<file path="config.mk">
export PLATFORM = asap7
export DESIGN_NAME = byte_stream_shift_sequencer
export DESIGN_NICKNAME = d
export VERILOG_FILES = /design/src/rtl/shift_seq_pkg.sv /design/src/rtl/left_barrel_shifter_x7_8b.sv /design/src/rtl/byte_stream_shift_sequencer.sv
export SDC_FILE = /design/constraint.sdc
export NUM_CORES = 1
export LEC_CHECK = 0
export ABC_CLOCK_PERIOD_IN_PS = 390
export BUFFER_PORTS_ARGS = -buffer_cell BUFx2_ASAP7_75t_R
export CAP_MARGIN = 20
export CORE_ASPECT_RATIO = 0.75
export CORE_UTILIZATION = 35
export CORNER = TC
export CTS_BUF_LIST = BUFx16f_ASAP7_75t_R
export DETAILED_ROUTE_END_ITERATION = 8
export GPL_TIMING_DRIVEN = 0
export REMOVE_ABC_BUFFERS = 1
export SLEW_MARGIN = 40
export SYNTH_ARGS = -nofsm -noshare
export SYNTH_HDL_FRONTEND = slang
export SYNTH_HIERARCHICAL = 1
export SYNTH_MINIMUM_KEEP_SIZE = 0
export SYNTH_SLANG_ARGS = --single-unit
</file>
<file path="constraint.sdc">
# times in ps, capacitances in fF
create_clock -name clk -period 390 [get_ports clk]
set_input_delay 39 -clock clk [delete_from_list [all_inputs] [get_ports clk]]
set_output_delay 39 -clock clk [all_outputs]
set_load 0.5 [all_outputs]
</file>
<file path="src/rtl/shift_seq_pkg.sv">
// Shared types for the byte-stream shift sequencer: sequencer states and the byte width.
package shift_seq_pkg;

   localparam int BYTE_W = 8;

   typedef enum logic [2:0] {
      IDLE  = 3'd0,
      ZERO  = 3'd1,
      SHIFT = 3'd2,
      DRAIN = 3'd3,
      DONE  = 3'd4
   } state_t;

endpackage

</file>
<file path="src/rtl/left_barrel_shifter_x7_8b.sv">
// 8-bit funnel left shifter, 0..7 bits: low bits of dout are filled from the top of cin,
// and the bits pushed out of din appear in cout.
module left_barrel_shifter_x7_8b
   import shift_seq_pkg::*;
(
   input  logic [BYTE_W-1:0] din,
   input  logic [BYTE_W-1:0] cin,
   input  logic [2:0]        sh,
   output logic [BYTE_W-1:0] dout,
   output logic [BYTE_W-1:0] cout
);

   // The bottom byte is cin shifted left, which is discarded.
   logic [BYTE_W-1:0] unused_low;

   assign {cout, dout, unused_low} = {{BYTE_W{1'b0}}, din, cin} << sh;

endmodule

</file>
<file path="src/rtl/byte_stream_shift_sequencer.sv">
// Streams an NBYTES-byte operand through an 8-bit funnel shifter, LSB byte first, producing
// the operand shifted left by shamt; whole-byte shifts become leading zero bytes.
module byte_stream_shift_sequencer
   import shift_seq_pkg::*;
#(
   parameter  int NBYTES = 4,
   localparam int SHW    = $clog2(8 * NBYTES)
) (
   input  logic              clk,
   input  logic              rst_n,
   input  logic              start,
   input  logic [SHW-1:0]    shamt,
   output logic              busy,
   input  logic              in_valid,
   output logic              in_ready,
   input  logic [BYTE_W-1:0] in_byte,
   output logic              out_valid,
   input  logic              out_ready,
   output logic [BYTE_W-1:0] out_byte,
   output logic              done,
   output logic              ovf
);

   localparam int QW = SHW - 3;
   localparam int CW = $clog2(NBYTES + 1);
   localparam logic [CW-1:0] CNT_ONE = CW'(1);
   localparam logic [CW-1:0] NB_CNT  = CW'(NBYTES);

   state_t            state;
   logic [QW-1:0]     q;
   logic [2:0]        b;
   logic [BYTE_W-1:0] prev;
   logic [CW-1:0]     cnt;
   logic              ovf_r;

   logic [BYTE_W-1:0] sh_out;
   logic [BYTE_W-1:0] sh_cout;
   logic [CW-1:0]     q_cnt;
   logic              in_xfer;
   logic              out_xfer;
   logic              zero_last;
   logic              shift_last;
   logic              drain_last;

   left_barrel_shifter_x7_8b u_shifter (
      .din  (in_byte),
      .cin  (prev),
      .sh   (b),
      .dout (sh_out),
      .cout (sh_cout)
   );

   assign q_cnt      = CW'(q);
   assign in_xfer    = in_valid & in_ready;
   assign out_xfer   = out_valid & out_ready;
   assign zero_last  = (cnt == q_cnt - CNT_ONE);
   assign shift_last = (cnt == NB_CNT - q_cnt - CNT_ONE);
   assign drain_last = (cnt == q_cnt - CNT_ONE);

   assign busy = (state != IDLE);
   assign done = (state == DONE);
   assign ovf  = ovf_r;

   // SHIFT is a zero-latency pass-through, so the source only advances when the sink takes a byte.
   always_comb begin
      // NOTE: every output gets a default first so no path through the case infers a latch.
      in_ready  = 1'b0;
      out_valid = 1'b0;
      out_byte  = '0;
      case (state)
         ZERO: out_valid = 1'b1;
         SHIFT: begin
            out_valid = in_valid;
            in_ready  = out_ready;
            out_byte  = sh_out;
         end
         DRAIN: in_ready = 1'b1;
         default: ;
      endcase
   end

   // NOTE: sequential state uses non-blocking assignments so every register updates together.
   always_ff @(posedge clk or negedge rst_n) begin
      if (!rst_n) begin
         state <= IDLE;
         q     <= '0;
         b     <= '0;
         prev  <= '0;
         cnt   <= '0;
         ovf_r <= 1'b0;
      end else begin
         case (state)
            IDLE: begin
               if (start) begin
                  q     <= shamt[SHW-1:3];
                  b     <= shamt[2:0];
                  prev  <= '0;
                  cnt   <= '0;
                  ovf_r <= 1'b0;
                  state <= (shamt[SHW-1:3] != '0) ? ZERO : SHIFT;
               end
            end
            ZERO: begin
               if (out_xfer) begin
                  if (zero_last) begin
                     cnt   <= '0;
                     state <= SHIFT;
                  end else begin
                     cnt <= cnt + CNT_ONE;
                  end
               end
            end
            SHIFT: begin
               if (in_xfer) begin
                  prev <= in_byte;
                  if (shift_last) begin
                     cnt   <= '0;
                     ovf_r <= ovf_r | (sh_cout != '0);
                     state <= (q != '0) ? DRAIN : DONE;
                  end else begin
                     cnt <= cnt + CNT_ONE;
                  end
               end
            end
            // Drained bytes would land above the result; any set bit there is an overflow.
            DRAIN: begin
               if (in_xfer) begin
                  ovf_r <= ovf_r | (in_byte != '0);
                  if (drain_last) begin
                     cnt   <= '0;
                     state <= DONE;
                  end else begin
                     cnt <= cnt + CNT_ONE;
                  end
               end
            end
            DONE:    state <= IDLE;
            default: state <= IDLE;
         endcase
      end
   end

endmodule

</file>
==> flow_metrics.tcl, run 1 <==
set metrics [dict create \
    cts-htree-levels 1 \
    dieHeight_um 9.86 \
    dieArea_um2 123 \
    skew_ps 2.14 \
    wl_per_cell_um 1.79 \
    status "finished, final reports clean" \
    vias 2331 \
    layout-drive-gt1-share_pct 35.6 \
    hold_viol_final 0 \
    grt_max_degree 20 \
    required_ps 420 \
    grt_pass1_wl_um 973 \
    overflow 0 \
    setup_ws_ps 8.25 \
    endpoint_kind "flip-flop" \
    grt_pass1_vias 2082 \
    core_um2 78.8 \
    fin_util_pct 41.6 \
    ir_worst_vdd_v 0.00380 \
    place_congestion 0.585 \
    finalCriticalPeriod_ps 382 \
    r2r_cells 11 \
    clock_latency_ps 37 \
    maxSlewHeadroom_pct 57.5 \
    wl_um 599 \
    critPathSlowestCell "DFFASRHQNx1" \
    syn_inst 238 \
    cts_hold_buf 0 \
    tightestPinTransition_ps 136 \
    dieWidth_um 12.5 \
    synthesis.area_um2 28.8 \
    clock_sinks 19 \
    cts_tree "done" \
    numCtsBuffers 3 \
    ff_latch_area_um2 7.20 \
    start_util_pct 36.6 \
    hp-class "in -> async" \
    max_stage_delay_ps 66 \
    critPathMostFrequentCell "AO21x1" \
    via_per_inst 6.98 \
    fillers 418 \
    max_freq_mhz 2620 \
    ant_nets 0 \
    area_growth_pct 13.7 \
    crit_arrival_ps 411 \
    cp_max_fo 19 \
    multiInputGateArea_um2 18.1 \
    globalRouteTotalUtil_pct 6.08 \
    hpwlAfterDp_um 457 \
    io_pins 31 \
    layoutNonFillerInstCount 334 \
    root_buffer "BUFx16f" \
    finalSetupViolCount 0 \
    ys_warn_count 33 \
    diodes 0 \
    max-cap-violations 0 \
    nNetsFinal 297 \
    drc 0 \
    crit_chain "INVx4 > INVx3 > AND3x1 > AO21x1 > AND2x2 > OR4x1 > OR5x1 > AO21x1 > AND4x1 > OA211x2 > OA21x2" \
    crit_path_start_kind "flip-flop" \
    io_buffers 30 \
    first_iter_violations 68 \
    clk_path_buf_depth 2 \
    period_share_pct 97.9 \
    row_count 28 \
    syn-mean-instance-area_um2 0.121 \
    first_pass_iters 2 \
    cts.clk_slew.worst_paths_ps 11 \
    worstSetupPathType "reg -> reg" \
    total_leakage_power_nw 24.7 \
    r2r_slack_ps 8 \
    dp.cells 327 \
    drv_slew 0 \
    power_density_nw_per_um2 19100 \
    rsz0062_at_grt "false" \
    post-place-ws_ps -46.5 \
]
[state kept, by name (all words and copies together), names as in the netlist]
name   cells
state      3
b          3
cnt        3
ovf        1
q          2
prev       7
[layer usage]
metal	share of wire (%)	track usage (%)	vias to the layer above	routed length, µm
M5	3.2	1.42	0	19
M7	0	0	-	0
M2	44	15.7	1283	266
M4	9.5	2.22	20	57
M3	43	10.6	132	256
M6	0	0	0	0
M1	-	-	896	-
[cell usage in the layout, fill, tap and decap left out, types with 3 or more instances in the layout]
cell type    instances
BUFx2               30
OA21x2               4
AO21x1              33
INVx1               22
AND4x1               3
AND2x4               5
BUFx3                3
OR3x1                5
AOI21x1              8
DFFASRHQNx1         19
TIEHIx1             19
AND3x1              26
AOI221x1             3
AO22x1               7
OA211x2              9
AND2x2              29
NOR2x1               5
NAND2x1             10
OR4x1                5
BUFx16f              3
AO221x1              3
[repair_timing]
action,in CTS,in global routing
pin swaps,0,0
setup buffers,0,3
gates resized for setup,7,1
endpoints found under the setup margin,1,1
[cell type report]
cell class | count | share of cell area, %
multi-input combinational | 174 | 55.4
tie | 20 | 2.67
clock buffer | 3 | 2.94
sequential | 19 | 22.0
tap | 56 | 4.98
inverter | 28 | 4.45
clock inverter | 1 | 0.134
timing repair buffer | 33 | 7.48
[worst paths after layout]
check | endpoint | from
max reg2reg | ovf | b[0]
min in group clk | q[1] | shamt[4]
min reg2reg | prev[1] | prev[1]
min | q[0] | rst_n
max | ovf | b[0]
max in group asynchronous | prev[1] | rst_n
[per-stage QoR]
stage	area, µm²	power, W	TNS (ps)	hold slack, ps
after detailed placement	31.4	0.000539	-46.5	54.6
after floorplan	27.6	0.000469	-16.6	17.8
after global routing	32.8	0.000653	0	15.4
final	32.8	0.000627	0	12.5
after global placement	31.4	0.000539	-47.4	54.2
after CTS	32.5	0.000620	0	13.9
[where the power goes]
part | internal [W] | total, W | switching (W)
clock | 0.0000537 | 0.0000777 | 0.0000239
sequential | 0.0000914 | 0.000130 | 0.0000389
combinational | 0.000212 | 0.000419 | 0.000207
total | 0.000357 | 0.000627 | 0.000270
[worst max-delay path, delay by kind of cell, from the launching register on]
kind / cells / cell delay, ps
and+or+nand+nor: 5 / 147
AOI/OAI and AO/OA: 4 / 105
DFF: 1 / 66
buffers and inverters: 2 / 54
No activity file was read; power rests on OpenSTA's default activity.
==> run 2: changes to the inputs <==
Settings changed: CTS_BUF_LIST BUFx16f_ASAP7_75t_R to BUFx8_ASAP7_75t_R.
==> run 2 against run 1 <==
Non-clock buffer count is the same. Clock-buffer cell count unchanged. Hold slack worse by 10 ps. Global-route usage shrank 0.058 points. Final cell count unchanged. Maximum frequency grew 0.12%. Register-to-register slack about the same. Sequential share of layout area is 0.30 points higher. First-iteration DRC count fell by 2.9%. Wire length up 0.17%. Combinational power about the same. Largest power group unchanged.
==> flow_metrics.tcl, run 2 (synthesis results as in run 1) <==
set metrics [dict create \
    total_leakage_power_nw 23.9 \
    cts-htree-levels 1 \
    drv_slew 0 \
    crit_buf_inv 2 \
    period_share_pct 97.8 \
    tightestPinTransition_ps 135 \
    ant_nets 0 \
    grt_pass1_wl_um 969 \
    fin_util_pct 41.0 \
    fillers 418 \
    first_iter_violations 66 \
    final_common_cell "AO21x1" \
    power_density_nw_per_um2 18400 \
    cpLargestDelayFamily "simple AND/OR/NAND/NOR gates" \
    ff_latch_area_um2 7.20 \
    use_m2_pct 15.6 \
    max_stage_delay_ps 68 \
    cp_max_fo 19 \
    multiInputGateArea_um2 18.1 \
    ir_worst_vdd_v 0.00450 \
    cts.clk_slew.worst_paths_ps 16 \
    crit_chain "INVx4 > INVx3 > AND3x1 > AO21x1 > AND2x2 > OR4x1 > OR5x1 > AO21x1 > AND4x1 > OA211x2 > OA21x2" \
    skew_ps 2.35 \
    finalCriticalPeriod_ps 381 \
    critPathSlowestCell "DFFASRHQNx1" \
    use_m3_pct 10.5 \
    regMostFlops "prev" \
    start_util_pct 36.6 \
    numCtsBuffers 3 \
    overflow 0 \
    wl_m4_um 61 \
    vias 2331 \
    wl_per_cell_um 1.80 \
    hold_viol_final 0 \
    first_pass_iters 3 \
    largest_reg_flops 7 \
    area_growth_pct 12.2 \
    wl_m2_um 261 \
    wl_um 600 \
    final_cell_mix "33 x AO21x1, 30 x BUFx2, 29 x AND2x2" \
    setup_tns_ps 0 \
    hp-class "in -> async" \
    cts_hold_buf 0 \
    root_buffer "BUFx8" \
    required_ps 430 \
    via_per_inst 6.98 \
    grt.busiest_layer "M2" \
    grt_use_m4_pct 2.22 \
    layout-drive-gt1-share_pct 35.6 \
    clock_latency_ps 45 \
    io_pins 31 \
    placed_cell_area_um2 31.4 \
    grt_pass1_vias 2078 \
    crit_arrival_ps 421 \
    p_total_w 0.000595 \
    stdcell_area_um2 32.3 \
    dr_wl_m3_um 259 \
    max-cap-violations 0 \
    diodes 0 \
    nNetsFinal 297 \
    hold_ws_ps 2.49 \
    rsz0062_at_grt "false" \
    finalSetupViolCount 0 \
    place_congestion 0.585 \
    status "finished, final reports clean" \
    hpwlAfterDp_um 457 \
    dieWidth_um 12.5 \
    crit_path_start_kind "flip-flop" \
    critPathMostFrequentCell "AO21x1" \
    max_freq_mhz 2620 \
    cts_tree "done" \
    clk_path_buf_depth 2 \
    dieHeight_um 9.86 \
    endpoint_kind "flip-flop" \
    core_um2 78.8 \
    globalRouteTotalUtil_pct 6.02 \
    io_buffers 30 \
    maxSlewHeadroom_pct 57.7 \
    dieArea_um2 123 \
    worstSetupPathType "reg -> reg" \
    drc 0 \
    row_count 28 \
    clock_sinks 19 \
    grt_max_degree 20 \
]
run 2: routing by layer:
metal	vias to the layer above	part of all wire (%)
M3	140	43
M4	21	10
M2	1274	44
M6	0	0
M1	896	-
M7	-	0
M5	0	3.0
run 2: report_power, final:
group          internal [W]  switching (W)  total (W)
combinational      0.000212       0.000207   0.000419
clock             0.0000267      0.0000198  0.0000465
sequential        0.0000910      0.0000389   0.000130
total              0.000329       0.000266   0.000595
run 2: repair_timing:
item	4_1_cts	5_1_grt
cloned	0	0
setup buffers	0	3
endpoints found under the setup margin	2	1
resized for setup	7	1
run 2: layout make-up:
class / count / share of cell area [%]
repair buffers: 33 / 7.58
clock inverters: 1 / 0.135
clock buffers: 3 / 1.62
well taps: 56 / 5.05
tie cells: 20 / 2.71
flip-flops and latches: 19 / 22.3
multi-input cells: 174 / 56.1
inverters: 28 / 4.51
run 2: metrics by stage:
step | cells | worst slack [ps]
floorplan | 241 | -16.6
global placement | 327 | -47.4
detailed placement | 327 | -46.5
CTS | 331 | 2.82
global route | 334 | 0.864
finish | 334 | 8.70
run 2: worst paths after layout:
path | from | to | slack (ps) | cells past startpoint
max in group asynchronous | rst_n | prev[7] | 365 | 1
min in group clk | shamt[4] | q[1] | 25 | 3
hold reg to reg | prev[1] | prev[1] | 70 | 2
hold / removal | rst_n | q[0] | 2 | 1
setup / recovery | b[0] | ovf | 9 | 11
setup reg to reg | b[0] | ovf | 9 | 11
run 2: worst reg2reg max path: cells and delay by family, from the launching register on:
kind | cells | stage delay, ps
compound gates | 4 | 106
simple gates | 5 | 147
buf+inv | 2 | 55
flops | 1 | 68
==> run 3: changes to the inputs <==
Settings changed: REMOVE_ABC_BUFFERS 1 to default.
==> run 3 against run 2 <==
Total power up 7.8%. Critical endpoint unchanged. Register-to-register slack better by 2 ps. Final area up 5.8%. Clock power down 3%. Worst setup slack better by 1.8 ps. Largest power group unchanged. Clock skew about the same. Sequential share of layout area down 1.2 points.
==> flow_metrics.tcl, run 3 (synthesis results as in run 1) <==
set metrics [dict create \
    row_count 28 \
    layoutNonFillerInstCount 348 \
    numCtsBuffers 3 \
    io_pins 31 \
    clock_sinks 19 \
    finalSetupViolCount 0 \
    total_leakage_power_nw 26.9 \
    overflow 0 \
    final_common_cell "BUFx2" \
    fillers 437 \
    rsz0062_at_grt "false" \
    critPathSlowestCell "DFFASRHQNx1" \
    wl_m2_um 286 \
    wl_per_cell_um 1.74 \
    dr_wl_m3_um 247 \
    critPathMostFrequentCell "AO21x1" \
    hold_ws_ps 2.75 \
    io_buffers 29 \
    dp.cells 341 \
    ant_nets 0 \
    regMostFlops "prev" \
    grt_pass1_wl_um 994 \
    largest_reg_flops 7 \
    hpwlAfterDp_um 486 \
    globalRouteTotalUtil_pct 6.20 \
    root_buffer "BUFx8" \
    cp_max_fo 10 \
    required_ps 431 \
    hold_viol_final 0 \
    grt_max_degree 20 \
    drc 0 \
    tightestPinTransition_ps 84.9 \
    diodes 0 \
    max_stage_delay_ps 60 \
    skew_ps 2.34 \
    wl_um 607 \
    worstSetupPathType "reg -> reg" \
    crit_path_start_kind "flip-flop" \
    drv_slew 0 \
    cts-htree-levels 1 \
    endpoint_kind "flip-flop" \
    ir_worst_vdd_v 0.00472 \
    vias 2319 \
    max_freq_mhz 2630 \
    grt_pass1_vias 2105 \
    nNetsFinal 311 \
    wl_m4_um 53 \
    place_congestion 0.596 \
    power_density_nw_per_um2 18800 \
    core_um2 78.8 \
    start_util_pct 36.6 \
    finalCriticalPeriod_ps 380 \
    final_cell_mix "35 x BUFx2, 33 x AO21x1, 29 x AND2x2" \
    cts_tree "done" \
    hp-class "in -> async" \
    clock_latency_ps 45 \
    crit_chain "INVx2 > INVx3 > BUFx12f > AO21x2 > AO21x1 > AND2x2 > OR4x1 > OR5x1 > AO21x1 > AND4x1 > OA211x2 > OA21x2" \
    dieWidth_um 12.5 \
    first_pass_iters 4 \
    crit_arrival_ps 421 \
    area_growth_pct 18.7 \
    clk_path_buf_depth 2 \
    period_share_pct 97.3 \
    max-cap-violations 0 \
    via_per_inst 6.66 \
    status "finished, final reports clean" \
    dieArea_um2 123 \
    maxSlewHeadroom_pct 73.5 \
    dieHeight_um 9.86 \
    layout-drive-gt1-share_pct 38.0 \
    first_iter_violations 68 \
    cts.clk_slew.worst_paths_ps 16 \
]
==> run 3: metal layers <==
| metal | vias to the layer above | GRT usage, % | share of wire (%) |
|---|---|---|---|
| M6 | 0 | 0 | 0 |
| M5 | 0 | 1.55 | 3.1 |
| M7 | - | 0 | 0 |
| M4 | 24 | 1.59 | 8.7 |
| M2 | 1242 | 17.1 | 47 |
| M3 | 128 | 10.3 | 41 |
| M1 | 925 | - | - |
==> run 3: cell type report <==
class                           count  area, µm²  area share, %
Sequential cell                    19       7.20           21.1
Clock buffer                        3      0.525           1.53
Tap cell                           56       1.63           4.77
Multi-Input combinational cell    174       18.1           53.0
Buffer                             15       2.04           5.97
Timing Repair Buffer               32       2.38           6.95
Tie cell                           20      0.875           2.56
Clock inverter                      1     0.0437          0.128
Inverter                           28       1.37           4.01
==> run 3: worst max-delay path, delay by kind of cell (launching register included) <==
| kind | cells | cell delay [ps] |
|---|---|---|
| compound gates | 5 | 135 |
| simple gates | 4 | 121 |
| flops | 1 | 60 |
| buf+inv | 3 | 58 |
==> run 3: final timing paths <==
check	from	end	slack (ps)	cells after the start
setup reg to reg	b[1]	ovf	10	12
setup / recovery	b[1]	ovf	10	12
hold / removal	rst_n	cnt[2]	3	1
min in group clk	shamt[2]	b[2]	26	3
hold reg to reg	prev[1]	prev[1]	72	2
max in group asynchronous	rst_n	prev[4]	366	1
==> run 3: repair_timing <==
item	4_1_cts	5_1_grt
gates resized for setup	1	1
setup buffers	0	3
hold buffers	0	0
endpoints found under the setup margin	1	1
==> run 3: where the power goes <==
part / internal (W) / switching, W / leakage, nW
logic: 0.000251 / 0.000240 / 23.1
registers: 0.0000909 / 0.0000150 / 3.07
clock network: 0.0000267 / 0.0000186 / 0.742
total: 0.000368 / 0.000273 / 26.9
==> run 3: stage by stage <==
step	util (%)	TNS (ps)	total power, W	instance area, µm²	setup WS, ps
2_1_floorplan	-	0	0.000518	29.6	11.8
3_3_place_gp	42.3	-9.93	0.000590	33.3	-9.93
3_5_place_dp	42.3	-9.34	0.000590	33.3	-9.34
4_1_cts	43.1	0	0.000636	33.9	0.885
5_1_grt	43.4	0	0.000670	34.2	0.754
6_report	43.4	0	0.000641	34.2	10.5
